## config.mk

```make
export PLATFORM = asap7
export DESIGN_NAME = udp_rx_parser
export DESIGN_NICKNAME = d
export VERILOG_FILES = /design/src/rtl/udp_rx_parser.sv
export SDC_FILE = /design/constraint.sdc
export NUM_CORES = 1
export LEC_CHECK = 0
export BUFFER_PORTS_ARGS = -buffer_cell BUFx2_ASAP7_75t_R
export CAP_MARGIN = 15
export CORE_ASPECT_RATIO = 0.7
export CORE_MARGIN = 2
export CORE_UTILIZATION = 61
export CORNER = BC
export DETAILED_ROUTE_END_ITERATION = 8
export GPL_TIMING_DRIVEN = 1
export PLACE_DENSITY_LB_ADDON = 0.05
export SETUP_SLACK_MARGIN = 2.0
export SLEW_MARGIN = 20
export SYNTH_ARGS = -nofsm -noshare
export SYNTH_HDL_FRONTEND = slang
export SYNTH_SLANG_ARGS = --single-unit
export TNS_END_PERCENT = 5
```

## constraint.sdc

```tcl
# times in ps, capacitances in fF
create_clock -name Clock_xCI -period 610 [get_ports Clock_xCI]
set_input_delay 122 -clock Clock_xCI [delete_from_list [all_inputs] [get_ports Clock_xCI]]
set_output_delay 122 -clock Clock_xCI [all_outputs]
set_load 10 [all_outputs]
```

## src/rtl/udp_rx_parser.sv

```systemverilog
// udp_rx_parser: Avalon-ST sink that parses 32-bit beats of an Ethernet/IPv4/UDP
// frame, filters on destination MAC, EtherType, IP version/IHL, IP protocol,
// destination IP and destination UDP port, and extracts the speed/ADC sensor
// words. It never backpressures; results appear the cycle after the eop beat.
// Optional macro UDP_RX_IP_CSUM_EN adds an IPv4 header checksum check.
// Ports: Clock_xCI/Reset_xSI (sync, active-high); Rx_* = ST sink (readyLatency 0);
//        Speed_Sensor_xDO/Adc_xDO = last accepted payload words;
//        Packet_Valid_xSO = 1-cycle accept pulse; Good/Drop_Count_xDO = saturating counters.
module udp_rx_parser #(
  parameter logic [47:0] LOCAL_MAC   = 48'h001C_2317_4ACB,
  parameter logic [31:0] LOCAL_IP    = 32'hC0A8_0102,
  parameter logic [15:0] UDP_PORT    = 16'd4660,
  parameter int          COUNT_WIDTH = 16
) (
  input  logic                   Clock_xCI,
  input  logic                   Reset_xSI,
  input  logic [31:0]            Rx_Data_xDI,
  input  logic                   Rx_Valid_xSI,
  output logic                   Rx_Ready_xSO,
  input  logic                   Rx_Sop_xSI,
  input  logic                   Rx_Eop_xSI,
  input  logic [1:0]             Rx_Empty_xDI,
  input  logic                   Rx_Error_xSI,
  output logic [15:0]            Speed_Sensor_xDO,
  output logic [15:0]            Adc_xDO,
  output logic                   Packet_Valid_xSO,
  output logic [COUNT_WIDTH-1:0] Good_Count_xDO,
  output logic [COUNT_WIDTH-1:0] Drop_Count_xDO
);

  typedef enum logic [2:0] {S_IDLE, S_HDR, S_PAY, S_DRAIN, S_COMMIT} state_t;

  state_t      state;
  logic [4:0]  word_cnt;     // index of the next beat within the frame, saturates at 17
  logic [15:0] pend_speed;
  logic [15:0] pend_adc;

  logic        beat, start, in_frame;
  logic [4:0]  w_cur;
  logic        field_bad, hdr_bad, csum_ok, good_cond;
  logic        good_ev, drop_ev;

  assign beat     = Rx_Valid_xSI & Rx_Ready_xSO;
  assign start    = beat & Rx_Sop_xSI;
  assign in_frame = (state == S_HDR) || (state == S_PAY) || (state == S_DRAIN);
  assign w_cur    = Rx_Sop_xSI ? 5'd0 : word_cnt;

  always_comb begin
    field_bad = 1'b0;
    case (w_cur)
      5'd0:    field_bad = (Rx_Data_xDI[15:0]  != LOCAL_MAC[47:32]);
      5'd1:    field_bad = (Rx_Data_xDI        != LOCAL_MAC[31:0]);
      5'd3:    field_bad = (Rx_Data_xDI[15:0]  != 16'h0800);
      5'd4:    field_bad = (Rx_Data_xDI[31:24] != 8'h45);
      5'd6:    field_bad = (Rx_Data_xDI[23:16] != 8'd17);
      5'd8:    field_bad = (Rx_Data_xDI        != LOCAL_IP);
      5'd9:    field_bad = (Rx_Data_xDI[15:0]  != UDP_PORT);
      default: field_bad = 1'b0;
    endcase
  end

  // Header checks only apply to the sop beat and to beats while still in HDR.
  assign hdr_bad = (start || (beat && state == S_HDR)) && field_bad;

`ifdef UDP_RX_IP_CSUM_EN
  logic [15:0] csum_acc;

  function automatic logic [15:0] ones_add(input logic [15:0] a, input logic [15:0] b);
    logic [16:0] s;
    s = {1'b0, a} + {1'b0, b};
    return s[15:0] + {15'd0, s[16]};
  endfunction

  always_ff @(posedge Clock_xCI) begin
    if (Reset_xSI || start) begin
      csum_acc <= 16'd0;
    end else if (beat && state == S_HDR && word_cnt >= 5'd4 && word_cnt <= 5'd8) begin
      csum_acc <= ones_add(ones_add(csum_acc, Rx_Data_xDI[31:16]), Rx_Data_xDI[15:0]);
    end
  end

  assign csum_ok = (csum_acc == 16'hFFFF);
`else
  assign csum_ok = 1'b1;
`endif

  // An eop at W16 with empty bytes means the 24-byte payload is short.
  assign good_cond = (state == S_PAY) && (word_cnt >= 5'd16) && !Rx_Error_xSI &&
                     !((word_cnt == 5'd16) && (Rx_Empty_xDI != 2'd0)) && csum_ok;

  // A sop always ends the current frame (as a drop) and a sop+eop beat is a
  // runt, so good and drop can never fire together.
  assign good_ev = beat && Rx_Eop_xSI && !start && in_frame && good_cond;
  assign drop_ev = (start && in_frame) || (start && Rx_Eop_xSI) ||
                   (beat && Rx_Eop_xSI && !start && in_frame && !good_cond);

  always_ff @(posedge Clock_xCI) begin
    if (Reset_xSI) begin
      state            <= S_IDLE;
      word_cnt         <= 5'd0;
      pend_speed       <= 16'd0;
      pend_adc         <= 16'd0;
      Rx_Ready_xSO     <= 1'b0;
      Speed_Sensor_xDO <= 16'd0;
      Adc_xDO          <= 16'd0;
      Packet_Valid_xSO <= 1'b0;
      Good_Count_xDO   <= '0;
      Drop_Count_xDO   <= '0;
    end else begin
      Rx_Ready_xSO     <= 1'b1;
      Packet_Valid_xSO <= good_ev;

      if (good_ev) begin
        Speed_Sensor_xDO <= pend_speed;
        Adc_xDO          <= pend_adc;
        if (Good_Count_xDO != '1) Good_Count_xDO <= Good_Count_xDO + 1'b1;
      end
      if (drop_ev && Drop_Count_xDO != '1) Drop_Count_xDO <= Drop_Count_xDO + 1'b1;

      if (beat && state == S_PAY && !start && word_cnt == 5'd11) begin
        pend_speed <= Rx_Data_xDI[31:16];
        pend_adc   <= Rx_Data_xDI[15:0];
      end

      if (start) begin
        word_cnt <= 5'd1;
        if (Rx_Eop_xSI)   state <= S_COMMIT;
        else if (hdr_bad) state <= S_DRAIN;
        else              state <= S_HDR;
      end else if (beat && in_frame) begin
        if (word_cnt != 5'd17) word_cnt <= word_cnt + 5'd1;
        if (Rx_Eop_xSI) begin
          state <= S_COMMIT;
        end else if (state == S_HDR) begin
          if (hdr_bad)                state <= S_DRAIN;
          else if (word_cnt == 5'd10) state <= S_PAY;
        end
      end else if (state == S_COMMIT) begin
        // Non-sop beats arriving here belong to no frame and are discarded.
        state <= S_IDLE;
      end
    end
  end

endmodule
```

# Word-level counts from Yosys, hierarchy flattened
# Index checks and enable logic that the tools add are counted.
# op_classes
bitwise_logic	2
order_cmp	1
muxes	15
n_addsub	3
eq_ne	25
reduce_logical	37
# ops
operator	count
$add A16 B1 Y16 const B	2
$ne A16 B16 Y1 const B	2
$ne A32 B30 Y1 const B	1
$ne A32 B32 Y1 const B	1
$mux W3	8
$eq A5 B4 Y1 const B	4
$logic_and A1 B1 Y1	18
$ne A16 B12 Y1 const B	1
$ne A16 B13 Y1 const B	1
$ne A16 B5 Y1 const B	1
$eq A5 B3 Y1 const B	2
$ne A8 B5 Y1 const B	1
$ne A8 B7 Y1 const B	1
$pmux W1 S7	1
$eq A3 B2 Y1 const B	2
$reduce_and A2 Y1	3
$reduce_bool A2 Y1	3
$add A5 B1 Y5 const B	1
$eq A5 B1 Y1 const B	1
$eq A5 B2 Y1 const B	1
$eq A5 B5 Y1 const B	1
$ge A5 B5 Y1 const B	1
$logic_not A5 Y1	1
$logic_or A1 B1 Y1	5
13 further kinds	20
# totals
inputBits	40
output_inout_bits	66
regBits	106

# Longest topological paths before layout
# Gate-level depths: netlist of the first run.
# logic_depth
word_depth	9
depth_mapped	10
depth_no_buf	8

# Least setup slack after synthesis of the first run
# No wires, ideal clock.
# synth_path
path_type	input port to flip-flop
start	in Rx_Sop_xSI
end	reg Good_Count_xDO[10]
arrival_time_ps	320.0
n_path_buf	2
cell_stages	10
slack_ps	275.1
required_time_ps	595.1
setup_ps	14.9
path_cell_list	BUFx2 -> INVx1 -> AND5x2 -> AND4x1 -> BUFx3 -> NAND2x2 -> OR2x6 -> OR4x2 -> XNOR2x1 -> AND2x4
# synth_via
elab_chain_cells	6
# synth_lines
item	line	text
start, declared	20	input logic Rx_Sop_xSI,
$and A1 B1 Y1	44	assign start = beat & Rx_Sop_xSI;
$logic_not A1 Y1	93	assign good_ev = beat && Rx_Eop_xSI && !start && in_frame && good_cond;
$logic_and A1 B1 Y1 (3 in series)	93	
$reduce_and A2 Y1 (no line)	--	
end signal, assigned	116	if (Good_Count_xDO != '1) Good_Count_xDO <= Good_Count_xDO + 1'b1;
end, declared	27	output logic [COUNT_WIDTH-1:0] Good_Count_xDO,
# No other way between the ends.
# A chain may end at the register's enable or synchronous reset.

# Worst setup path in the final report of the first run
# Same ends and word-level chain as after synthesis.

==> impl_metrics.toml, run 1 <==
[drt]
post_drt_wl_per_cell_um = 2.088
drt-pass1-iter-count = 5
antenna_left = 0
drt_iter0_markers = 155
via_per_inst = 7.353
wirelength_mm = 1.526
num_vias = 5375
drc_errors = 0

[yosys]
ys_top_cells_by_area = "DFFHQNx1, OA211x2, NAND2x1"
synthCells = 576
synthArstFlopShare_pct = 0
yosysWarnings = 1
synth_cell_types = 39
synth.cell_area_sq_um = 73.66
ys_ff_latch = 106
synth.top_cell.area_share_pct = 41.96
seq_area_frac_synth_pct = 41.96
synth_nets = 616
synth_ff_type = "DFFHQNx1"
synth.avg_cell_area_sq_um = 0.1279
synth_area_leader_cell = "DFFHQNx1"

[hold_path]
hold_end = "Drop_Count_xDO[14]"
min_path_type = "flip-flop to flip-flop"
hold_depth = 1
hold_path.startpoint = "Drop_Count_xDO[15]"

[setup_path]
cp-end-kind = "flip-flop"
path_buf_inv = 2
rr_startpoint = "word_cnt[4]"
reg2reg_to = "Good_Count_xDO[10]"
worstPathRequired_ps = 651
critPathSlowestCell = "AND4x2"
arrival_ps = 381
slowest_delay_ps = 62
crit_family = "simple AND/OR/NAND/NOR gates"
critical_path.cell_chain = "BUFx2 -> INVx1 -> AND5x2 -> AND4x2 -> NAND2x2 -> OR2x6 -> OR4x2 -> XNOR2x1 -> AND2x4"
critPathMaxFanout = 28
path_class = "input pin to flip-flop"
r2r_slack_ps = 304
critPathLaunchType = "input pin"
r2r_cells = 8

[clocking]
cts-buffers-inserted = 9
hold_buffers = 0
clk_path_buf_depth = 2
clockRootBuffer = "BUFx4"
ctsHtreeMaxLevel = 3
cts_setup_buffers = 0
clk_pin_slew_worst_paths_ps = 22
clock_latency_ps = 50
cts_tree = "done"
numClockSinks = 106
ctsResizeCount = 0

[sta]
slew_viol_final = 0
fin_crit_sh_pct = 55.61
worst_pin_slew_ps = 251.7
slew_headroom_pct = 21.35
max_freq_mhz = 2948
fin_worst_skew_ps = 3.881
final_hold_viol_count = 0
setup_viol = 0
period_minus_slack_ps = 339.2
holdWs_ps = 42.20
final.setup.tns_ps = 0
rsz0062_at_grt = "no"

[pwr]
p_total_mw = 0.4733
total_leakage_power_nw = 55.38
ir_drop_v = 0.002364
p_per_area_nw_per_um2 = 5668

[floorplan]
chipWidth_um = 17.13
die_h_um = 13.19
start_util_pct = 63.26
num_rows = 33
core_sq_um = 116.4
io-pin-count = 106
die_area_sq_um = 226.0

[global_route]
grt_max_degree = 100
grt_usage_pct = 8.050
grt_pass1_vias = 4947
grt_pass1_wl_mm = 2.444
grt.overflow.total = 0

[placed_design]
gp_congestion = 0.5875
io_buffers = 105
dp_hpwl_mm = 1.152

[final_layout]
antenna_cells = 0
drive_above_1_share_pct = 38.35
nets = 700
syn_to_final_growth_pct = 13.38
layout_common_cells = "DFFHQNx1, BUFx2, INVx1, NAND2x1, OA211x2"

[job]
max-cap-violations = 0

[run_status]
status = "complete, no violations"
[worst max path at each step]
stage	from	end	slack [ps]	depth (start not counted)
finish	Rx_Sop_xSI	Good_Count_xDO[10]	271	9
global route	Rx_Sop_xSI	Good_Count_xDO[10]	269	9
CTS	Rx_Sop_xSI	Good_Count_xDO[10]	283	9
detailed placement	Rx_Sop_xSI	Good_Count_xDO[10]	226	9
global placement	Rx_Sop_xSI	Good_Count_xDO[10]	233	9
floorplan	Rx_Sop_xSI	Good_Count_xDO[10]	275	10
[metrics by stage]
step                instance area, sq um  worst slack (ps)  utilization [%]  std cells
finish                             83.51             270.8            71.73        731
CTS                                83.51             283.3            71.73        731
global route                       83.51             268.5            71.73        731
floorplan                          73.66             275.1                -        576
global placement                   80.95             232.6            69.52        715
detailed placement                 80.95             225.8            69.52        715
[synthesized netlist by cell type, types with 8 or more instances]
| library cell | number |
|---|---|
| NAND2x1 | 75 |
| INVx1 | 91 |
| NOR2x1 | 15 |
| DFFHQNx1 | 106 |
| AND3x1 | 25 |
| AO21x1 | 10 |
| OR4x1 | 22 |
| OR5x1 | 11 |
| OR3x1 | 24 |
| OA21x2 | 11 |
| BUFx2 | 32 |
| OA211x2 | 67 |
| AND2x2 | 20 |
| XNOR2x2 | 10 |
| OAI21x1 | 8 |
[report_power, final]
part | internal, mW | leakage (nW) | switching (mW)
sequential | 0.260 | 17.5 | 0.00119
clock | 0.0954 | 2.06 | 0.0898
combinational | 0.0104 | 35.8 | 0.0160
[layer usage]
metal  part of all wire (%)  wire length, um  global-route usage [%]
M2                       39              600                   17.97
M3                       45              688                   15.27
M4                      9.2              140                   2.708
M5                      6.3               96                   3.418
M6                        0                0                       0
M7                        0                0                       0
[sequential cells by signal, indices dropped and copies added, names as in the netlist]
register	count
Rx_Ready_xSO	1
Good_Count_xDO	16
word_cnt	5
Drop_Count_xDO	16
state	3
Speed_Sensor_xDO	16
pend_adc	16
Packet_Valid_xSO	1
pend_speed	16
Adc_xDO	16
[worst reg2reg max path: stages, from the launching register on]
cell and delay [ps]:
DFFHQNx1 52, INVx1 29, AND5x1 33, AND4x2 61, NAND2x2 37, OR2x6 25, OR4x2 35, XNOR2x1 12
AND2x4 16
[kinds of logic (layout without fill, tap and decap cells)]
family	Yosys count	count (layout)	share of synthesized area (%)
simple gates	220	220	28.17
buf+inv	125	214	8.769
compound gates	111	111	17.99
flops	106	106	41.96
xor+xnor	14	14	3.108
[area by class of cell]
type                            instances  area, sq um
Multi-Input combinational cell        345        36.32
Fill cell                             650        32.92
Sequential cell                       106        30.91
Timing Repair Buffer                  106        7.742
Inverter                               92        4.053
Clock buffer                           13        2.100
Tap cell                               66        1.925
Clock inverter                          3       0.4666
No activity file was read; power rests on OpenSTA's default activity.
==> inputs of run 2 (changes only) <==
- CORE_UTILIZATION: 61 -> 51
- clock period: 610 -> 288 ps (I/O delays scaled with it)
==> run 2 against run 1 <==
Against the previous run:
- routed wire length increased by 3.5%
- global-route usage decreased by 0.87 points
- core utilization is 11 points lower
- via count grew 0.63%
- clock skew barely moved
- sequential power grew 110%
- sequential cell count unchanged
- register-to-register slack worse by 280 ps
- clock power is 64% higher
- total power increased by 94%
==> impl_metrics.toml, run 2 (synthesized netlist as in run 1, its figures left out) <==
[job]
max-cap-violations = 0

[sta]
worst_pin_slew_ps = 93.73
fin_crit_sh_pct = 91.82
max_freq_mhz = 3781
final.setup.tns_ps = 0
period_minus_slack_ps = 264.5
slew_viol_final = 0
rsz0062_at_grt = "no"
setup_viol = 0
final_hold_viol_count = 0
fin_worst_skew_ps = 3.844
slew_headroom_pct = 70.71

[clocking]
hold_buffers = 0
numClockSinks = 106
clockRootBuffer = "BUFx4"
clk_pin_slew_worst_paths_ps = 23
clock_latency_ps = 51
clk_path_buf_depth = 2
ctsHtreeMaxLevel = 3
cts-buffers-inserted = 9
ctsResizeCount = 0
cts_setup_buffers = 0
cts_tree = "done"

[pwr]
p_seq_share_pct = 60.4
p_sw_share_pct = 26.14
combPwrFrac_pct = 6.5
p_switching_mw = 0.2394
ir_drop_v = 0.004564
p_per_area_nw_per_um2 = 10800
p_total_mw = 0.9160
total_leakage_power_nw = 57.05
p_clk_share_pct = 33.0
power.internal_mw = 0.6766

[final_layout]
layout_common_cells = "DFFHQNx1, BUFx2, INVx1, NAND2x1, OA211x2"
nFillCells = 800
syn_to_final_growth_pct = 15.10
utilization_pct = 60.95
nets = 716
drive_above_1_share_pct = 39.79
final_common_cell = "DFFHQNx1"
antenna_cells = 0

[global_route]
grt_max_degree = 68
grt_usage_pct = 7.179
grt_pass1_wl_mm = 2.453
grt.overflow.total = 0
grt_pass1_vias = 4922

[setup_path]
critPathSlowestCell = "DFFHQNx1"
path_class = "flip-flop to flip-flop"
cp-end-kind = "flip-flop"
critical_path.cell_chain = "OR4x1 -> OR5x1 -> OR5x1 -> NOR2x1 -> OR3x1 -> OR3x1 -> XNOR2x2 -> AND2x2"
arrival_ps = 307
slowest_delay_ps = 49
worstPathRequired_ps = 331
critPathLaunchType = "flip-flop"
critPathMaxFanout = 4

[drt]
post_drt_wl_per_cell_um = 2.097
drt_iter0_markers = 124
wirelength_mm = 1.579
drt-pass1-iter-count = 4
antenna_left = 0
num_vias = 5409
drc_errors = 0
via_per_inst = 7.183

[floorplan]
num_rows = 36
start_util_pct = 52.96
core_sq_um = 139.1
chipWidth_um = 18.36
io-pin-count = 106
die_h_um = 14.06
die_area_sq_um = 258.1

[placed_design]
io_buffers = 105
gp_congestion = 0.5656
dp_hpwl_mm = 1.223

[hold_path]
min_path_type = "input pin to flip-flop"

[run_status]
status = "complete, no violations"
## run 2: changes by cell type in the layout (fill, tap and decap cells not counted), sizes merged
cell	previous run	this run
BUF	119	132
INV	94	96
CKINVDC	1	2
## run 2: worst paths after layout
kind                                            to               start  cells past startpoint  slack [ps]
worst min-delay path            Good_Count_xDO[12]           Reset_xSI                      2          21
worst max register to register  Drop_Count_xDO[13]   Drop_Count_xDO[0]                      8          24
worst min register to register  Drop_Count_xDO[14]  Drop_Count_xDO[15]                      1          45
worst max-delay path            Drop_Count_xDO[13]   Drop_Count_xDO[0]                      8          24
## run 2: area by class of cell
class	count	area, sq um	area share (%)
Multi-Input combinational cell	345	36.32	42.84
Sequential cell	106	30.91	36.46
Timing Repair Buffer	122	9.375	11.06
Inverter	92	4.053	4.781
Tap cell	72	2.100	2.476
Clock buffer	10	1.035	1.221
Clock inverter	6	0.9914	1.169
## run 2: through the flow
stage	hold slack (ps)	cell area [sq um]	setup WS [ps]	cells
global route	19.01	84.78	16.98	753
CTS	19.64	84.78	25.58	753
global placement	44.58	82.76	22.57	737
detailed placement	44.47	82.76	19.17	737
floorplan	42.69	73.66	17.49	576
finish	21.50	84.78	23.55	753
## run 2: critical path: cells and delay by family (launching register included)
family	cells	cell delay, ps
simple gates	7	185
flops	1	49
xor+xnor	1	23
## run 2: power groups by stage
stage / sequential (mW) / clock, mW / combinational [mW]
after detailed placement: 0.576 / 0 / 0.0597
after global routing: 0.554 / 0.322 / 0.0625
after global placement: 0.576 / 0 / 0.0594
after floorplan: 0.576 / 0 / 0.0354
after CTS: 0.553 / 0.307 / 0.0599
final: 0.553 / 0.303 / 0.0599
## run 2: per-layer routing
metal / GRT usage, % / wire, um / vias to the layer above
M5: 3.364 / 115 / 2
M6: 0 / 0 / 0
M7: 0 / 0 / -
M4: 2.325 / 137 / 102
M1: - / - / 2164
M2: 16.67 / 658 / 2818
M3: 12.94 / 666 / 323
==> inputs of run 3 (changes only) <==
- BUFFER_PORTS_ARGS: -buffer_cell BUFx2_ASAP7_75t_R -> -buffer_cell BUFx4_ASAP7_75t_R
- CORE_MARGIN: 2 -> default
- CORE_UTILIZATION: 51 -> 56
- clock period: 288 -> 270 ps (I/O delays scaled with it)
==> run 3 against run 2 <==
Against the previous run:
- combinational power increased by 21%
- sequential share of layout area fell by 2.0 points
- non-clock buffer count rose by 13
- sequential power rose by 6.9%
- clock-buffer cell count grew 2
- total power increased by 22%
- clock skew rose by 0.51 ps
- final cell count rose by 1.3%
- critical endpoint is now Drop_Count_xDO[7]
==> impl_metrics.toml, run 3 (synthesized netlist as in run 1, its figures left out) <==
[pwr]
p_clk_share_pct = 40.6
p_seq_share_pct = 52.9
p_switching_mw = 0.2547
p_sw_share_pct = 22.81
total_leakage_power_nw = 64.50
p_per_area_nw_per_um2 = 12440
combPwrFrac_pct = 6.5
p_total_mw = 1.117
power.internal_mw = 0.8619
ir_drop_v = 0.006288

[global_route]
grt_usage_pct = 9.645
grt.overflow.total = 0
grt_max_degree = 68
grt_pass1_vias = 5051
grt_pass1_wl_mm = 2.339

[drt]
m2_length_um = 597
wirelength_mm = 1.446
drc_errors = 0
num_vias = 5497
via_per_inst = 7.204
m4_length_um = 135
dr_wl_m3_um = 650
drt-pass1-iter-count = 4
post_drt_wl_per_cell_um = 1.895
antenna_left = 0
drt_iter0_markers = 195

[setup_path]
critical_path.cell_chain = "OR4x1 -> OR5x1 -> OR5x1 -> NOR2x1 -> OR3x2 -> OR4x1 -> XNOR2x1 -> AND2x2"
reg2reg_to = "Drop_Count_xDO[7]"
slowest_delay_ps = 46
worstPathRequired_ps = 312
arrival_ps = 300
r2r_cells = 8
critPathMaxFanout = 7
cp-end-kind = "flip-flop"
critPathSlowestCell = "DFFHQNx1"
rr_startpoint = "Drop_Count_xDO[2]"
path_class = "flip-flop to flip-flop"
r2r_slack_ps = 12
critPathLaunchType = "flip-flop"

[placed_design]
dp_cells = 748
placed_area_sq_um = 87.19
io_buffers = 105
dp_hpwl_mm = 1.121
gp_congestion = 0.5439
pre_cts_slack_ps = 4.347

[clocking]
clk_path_buf_depth = 2
numClockSinks = 106
hold_buffers = 0
ctsResizeCount = 0
ctsHtreeMaxLevel = 3
clk_pin_slew_worst_paths_ps = 25
cts-buffers-inserted = 9
cts_tree = "done"
clock_latency_ps = 50
cts_setup_buffers = 0
clockRootBuffer = "BUFx4"

[sta]
period_minus_slack_ps = 258.2
setup_viol = 0
slew_viol_final = 0
worst_pin_slew_ps = 102.8
final.setup.tns_ps = 0
slew_headroom_pct = 67.86
fin_crit_sh_pct = 95.62
max_freq_mhz = 3873
rsz0062_at_grt = "no"
final_hold_viol_count = 0
fin_worst_skew_ps = 4.358
final.setup.worst_slack_ps = 11.83

[final_layout]
layout_common_cells = "BUFx4, DFFHQNx1, INVx1, NAND2x1, OA211x2"
stdcell_area_sq_um = 89.78
final_cells = 763
nets = 729
drive_above_1_share_pct = 40.84
syn_to_final_growth_pct = 21.89
final_common_cell = "BUFx4"
nFillCells = 672
antenna_cells = 0

[hold_path]
hold_path.startpoint = "Reset_xSI"
hold_end = "Good_Count_xDO[12]"
hold_depth = 2
min_path_type = "input pin to flip-flop"

[floorplan]
die_area_sq_um = 182.1
core_sq_um = 129.1
chipWidth_um = 15.71
die_h_um = 11.60
io-pin-count = 106
start_util_pct = 57.05
num_rows = 35

[run_status]
status = "complete, no violations"

[job]
max-cap-violations = 0
## run 3: cell types whose count changed in the layout (fill, tap and decap cells not counted), sizes merged
cell | before | now
BUF | 132 | 147
CKINVDC | 2 | 0
INV | 96 | 95
## run 3: power by group through the flow
stage                     clock network, mW  registers (mW)  logic (mW)
final                                 0.454           0.591      0.0722
after global routing                  0.470           0.591      0.0752
after CTS                             0.456           0.590      0.0722
after detailed placement                  0           0.615      0.0719
after global placement                    0           0.615      0.0715
after floorplan                           0           0.614      0.0378
## run 3: metal layers
metal  global-route usage, %  vias up  part of all wire [%]
M6                         0        0                     0
M1                         -     2189                     -
M7                         0        -                     0
M5                     2.934        0                   4.4
M3                     17.54      325                    45
M4                     3.154       83                   9.3
M2                     23.72     2900                    41
## run 3: worst max-delay path: cells and delay by family, from the launching register on
kind / cells / cell delay, ps
and+or+nand+nor: 7 / 186
xor gates and xnor gates: 1 / 16
DFF: 1 / 46
## run 3: how the worst max path moves through the flow
stage                      startpoint            endpoint  cells after the start
floorplan                  Rx_Sop_xSI  Good_Count_xDO[10]                     10
finish              Drop_Count_xDO[2]   Drop_Count_xDO[7]                      8
global route        Drop_Count_xDO[2]   Drop_Count_xDO[7]                      8
global placement           Rx_Sop_xSI  Good_Count_xDO[10]                      9
detailed placement         Rx_Sop_xSI  Good_Count_xDO[10]                      9
CTS                 Drop_Count_xDO[2]   Drop_Count_xDO[7]                      8
## run 3: stage by stage
step           utilization [%]  hold WS [ps]
2_1_floorplan                -         42.69
3_3_place_gp             67.53         44.21
3_5_place_dp             67.53         44.46
4_1_cts                  69.54         16.73
5_1_grt                  69.54         15.85
6_report                 69.54         17.40
## run 3: layout make-up
class,count,area [sq um],share of cell area (%)
inverter,92,4.053,4.514
clock buffer,12,2.231,2.485
sequential,106,30.91,34.43
multi-input combinational,345,36.32,40.45
tap,70,2.041,2.273
clock inverter,3,0.3645,0.4060
timing repair buffer,135,13.87,15.44
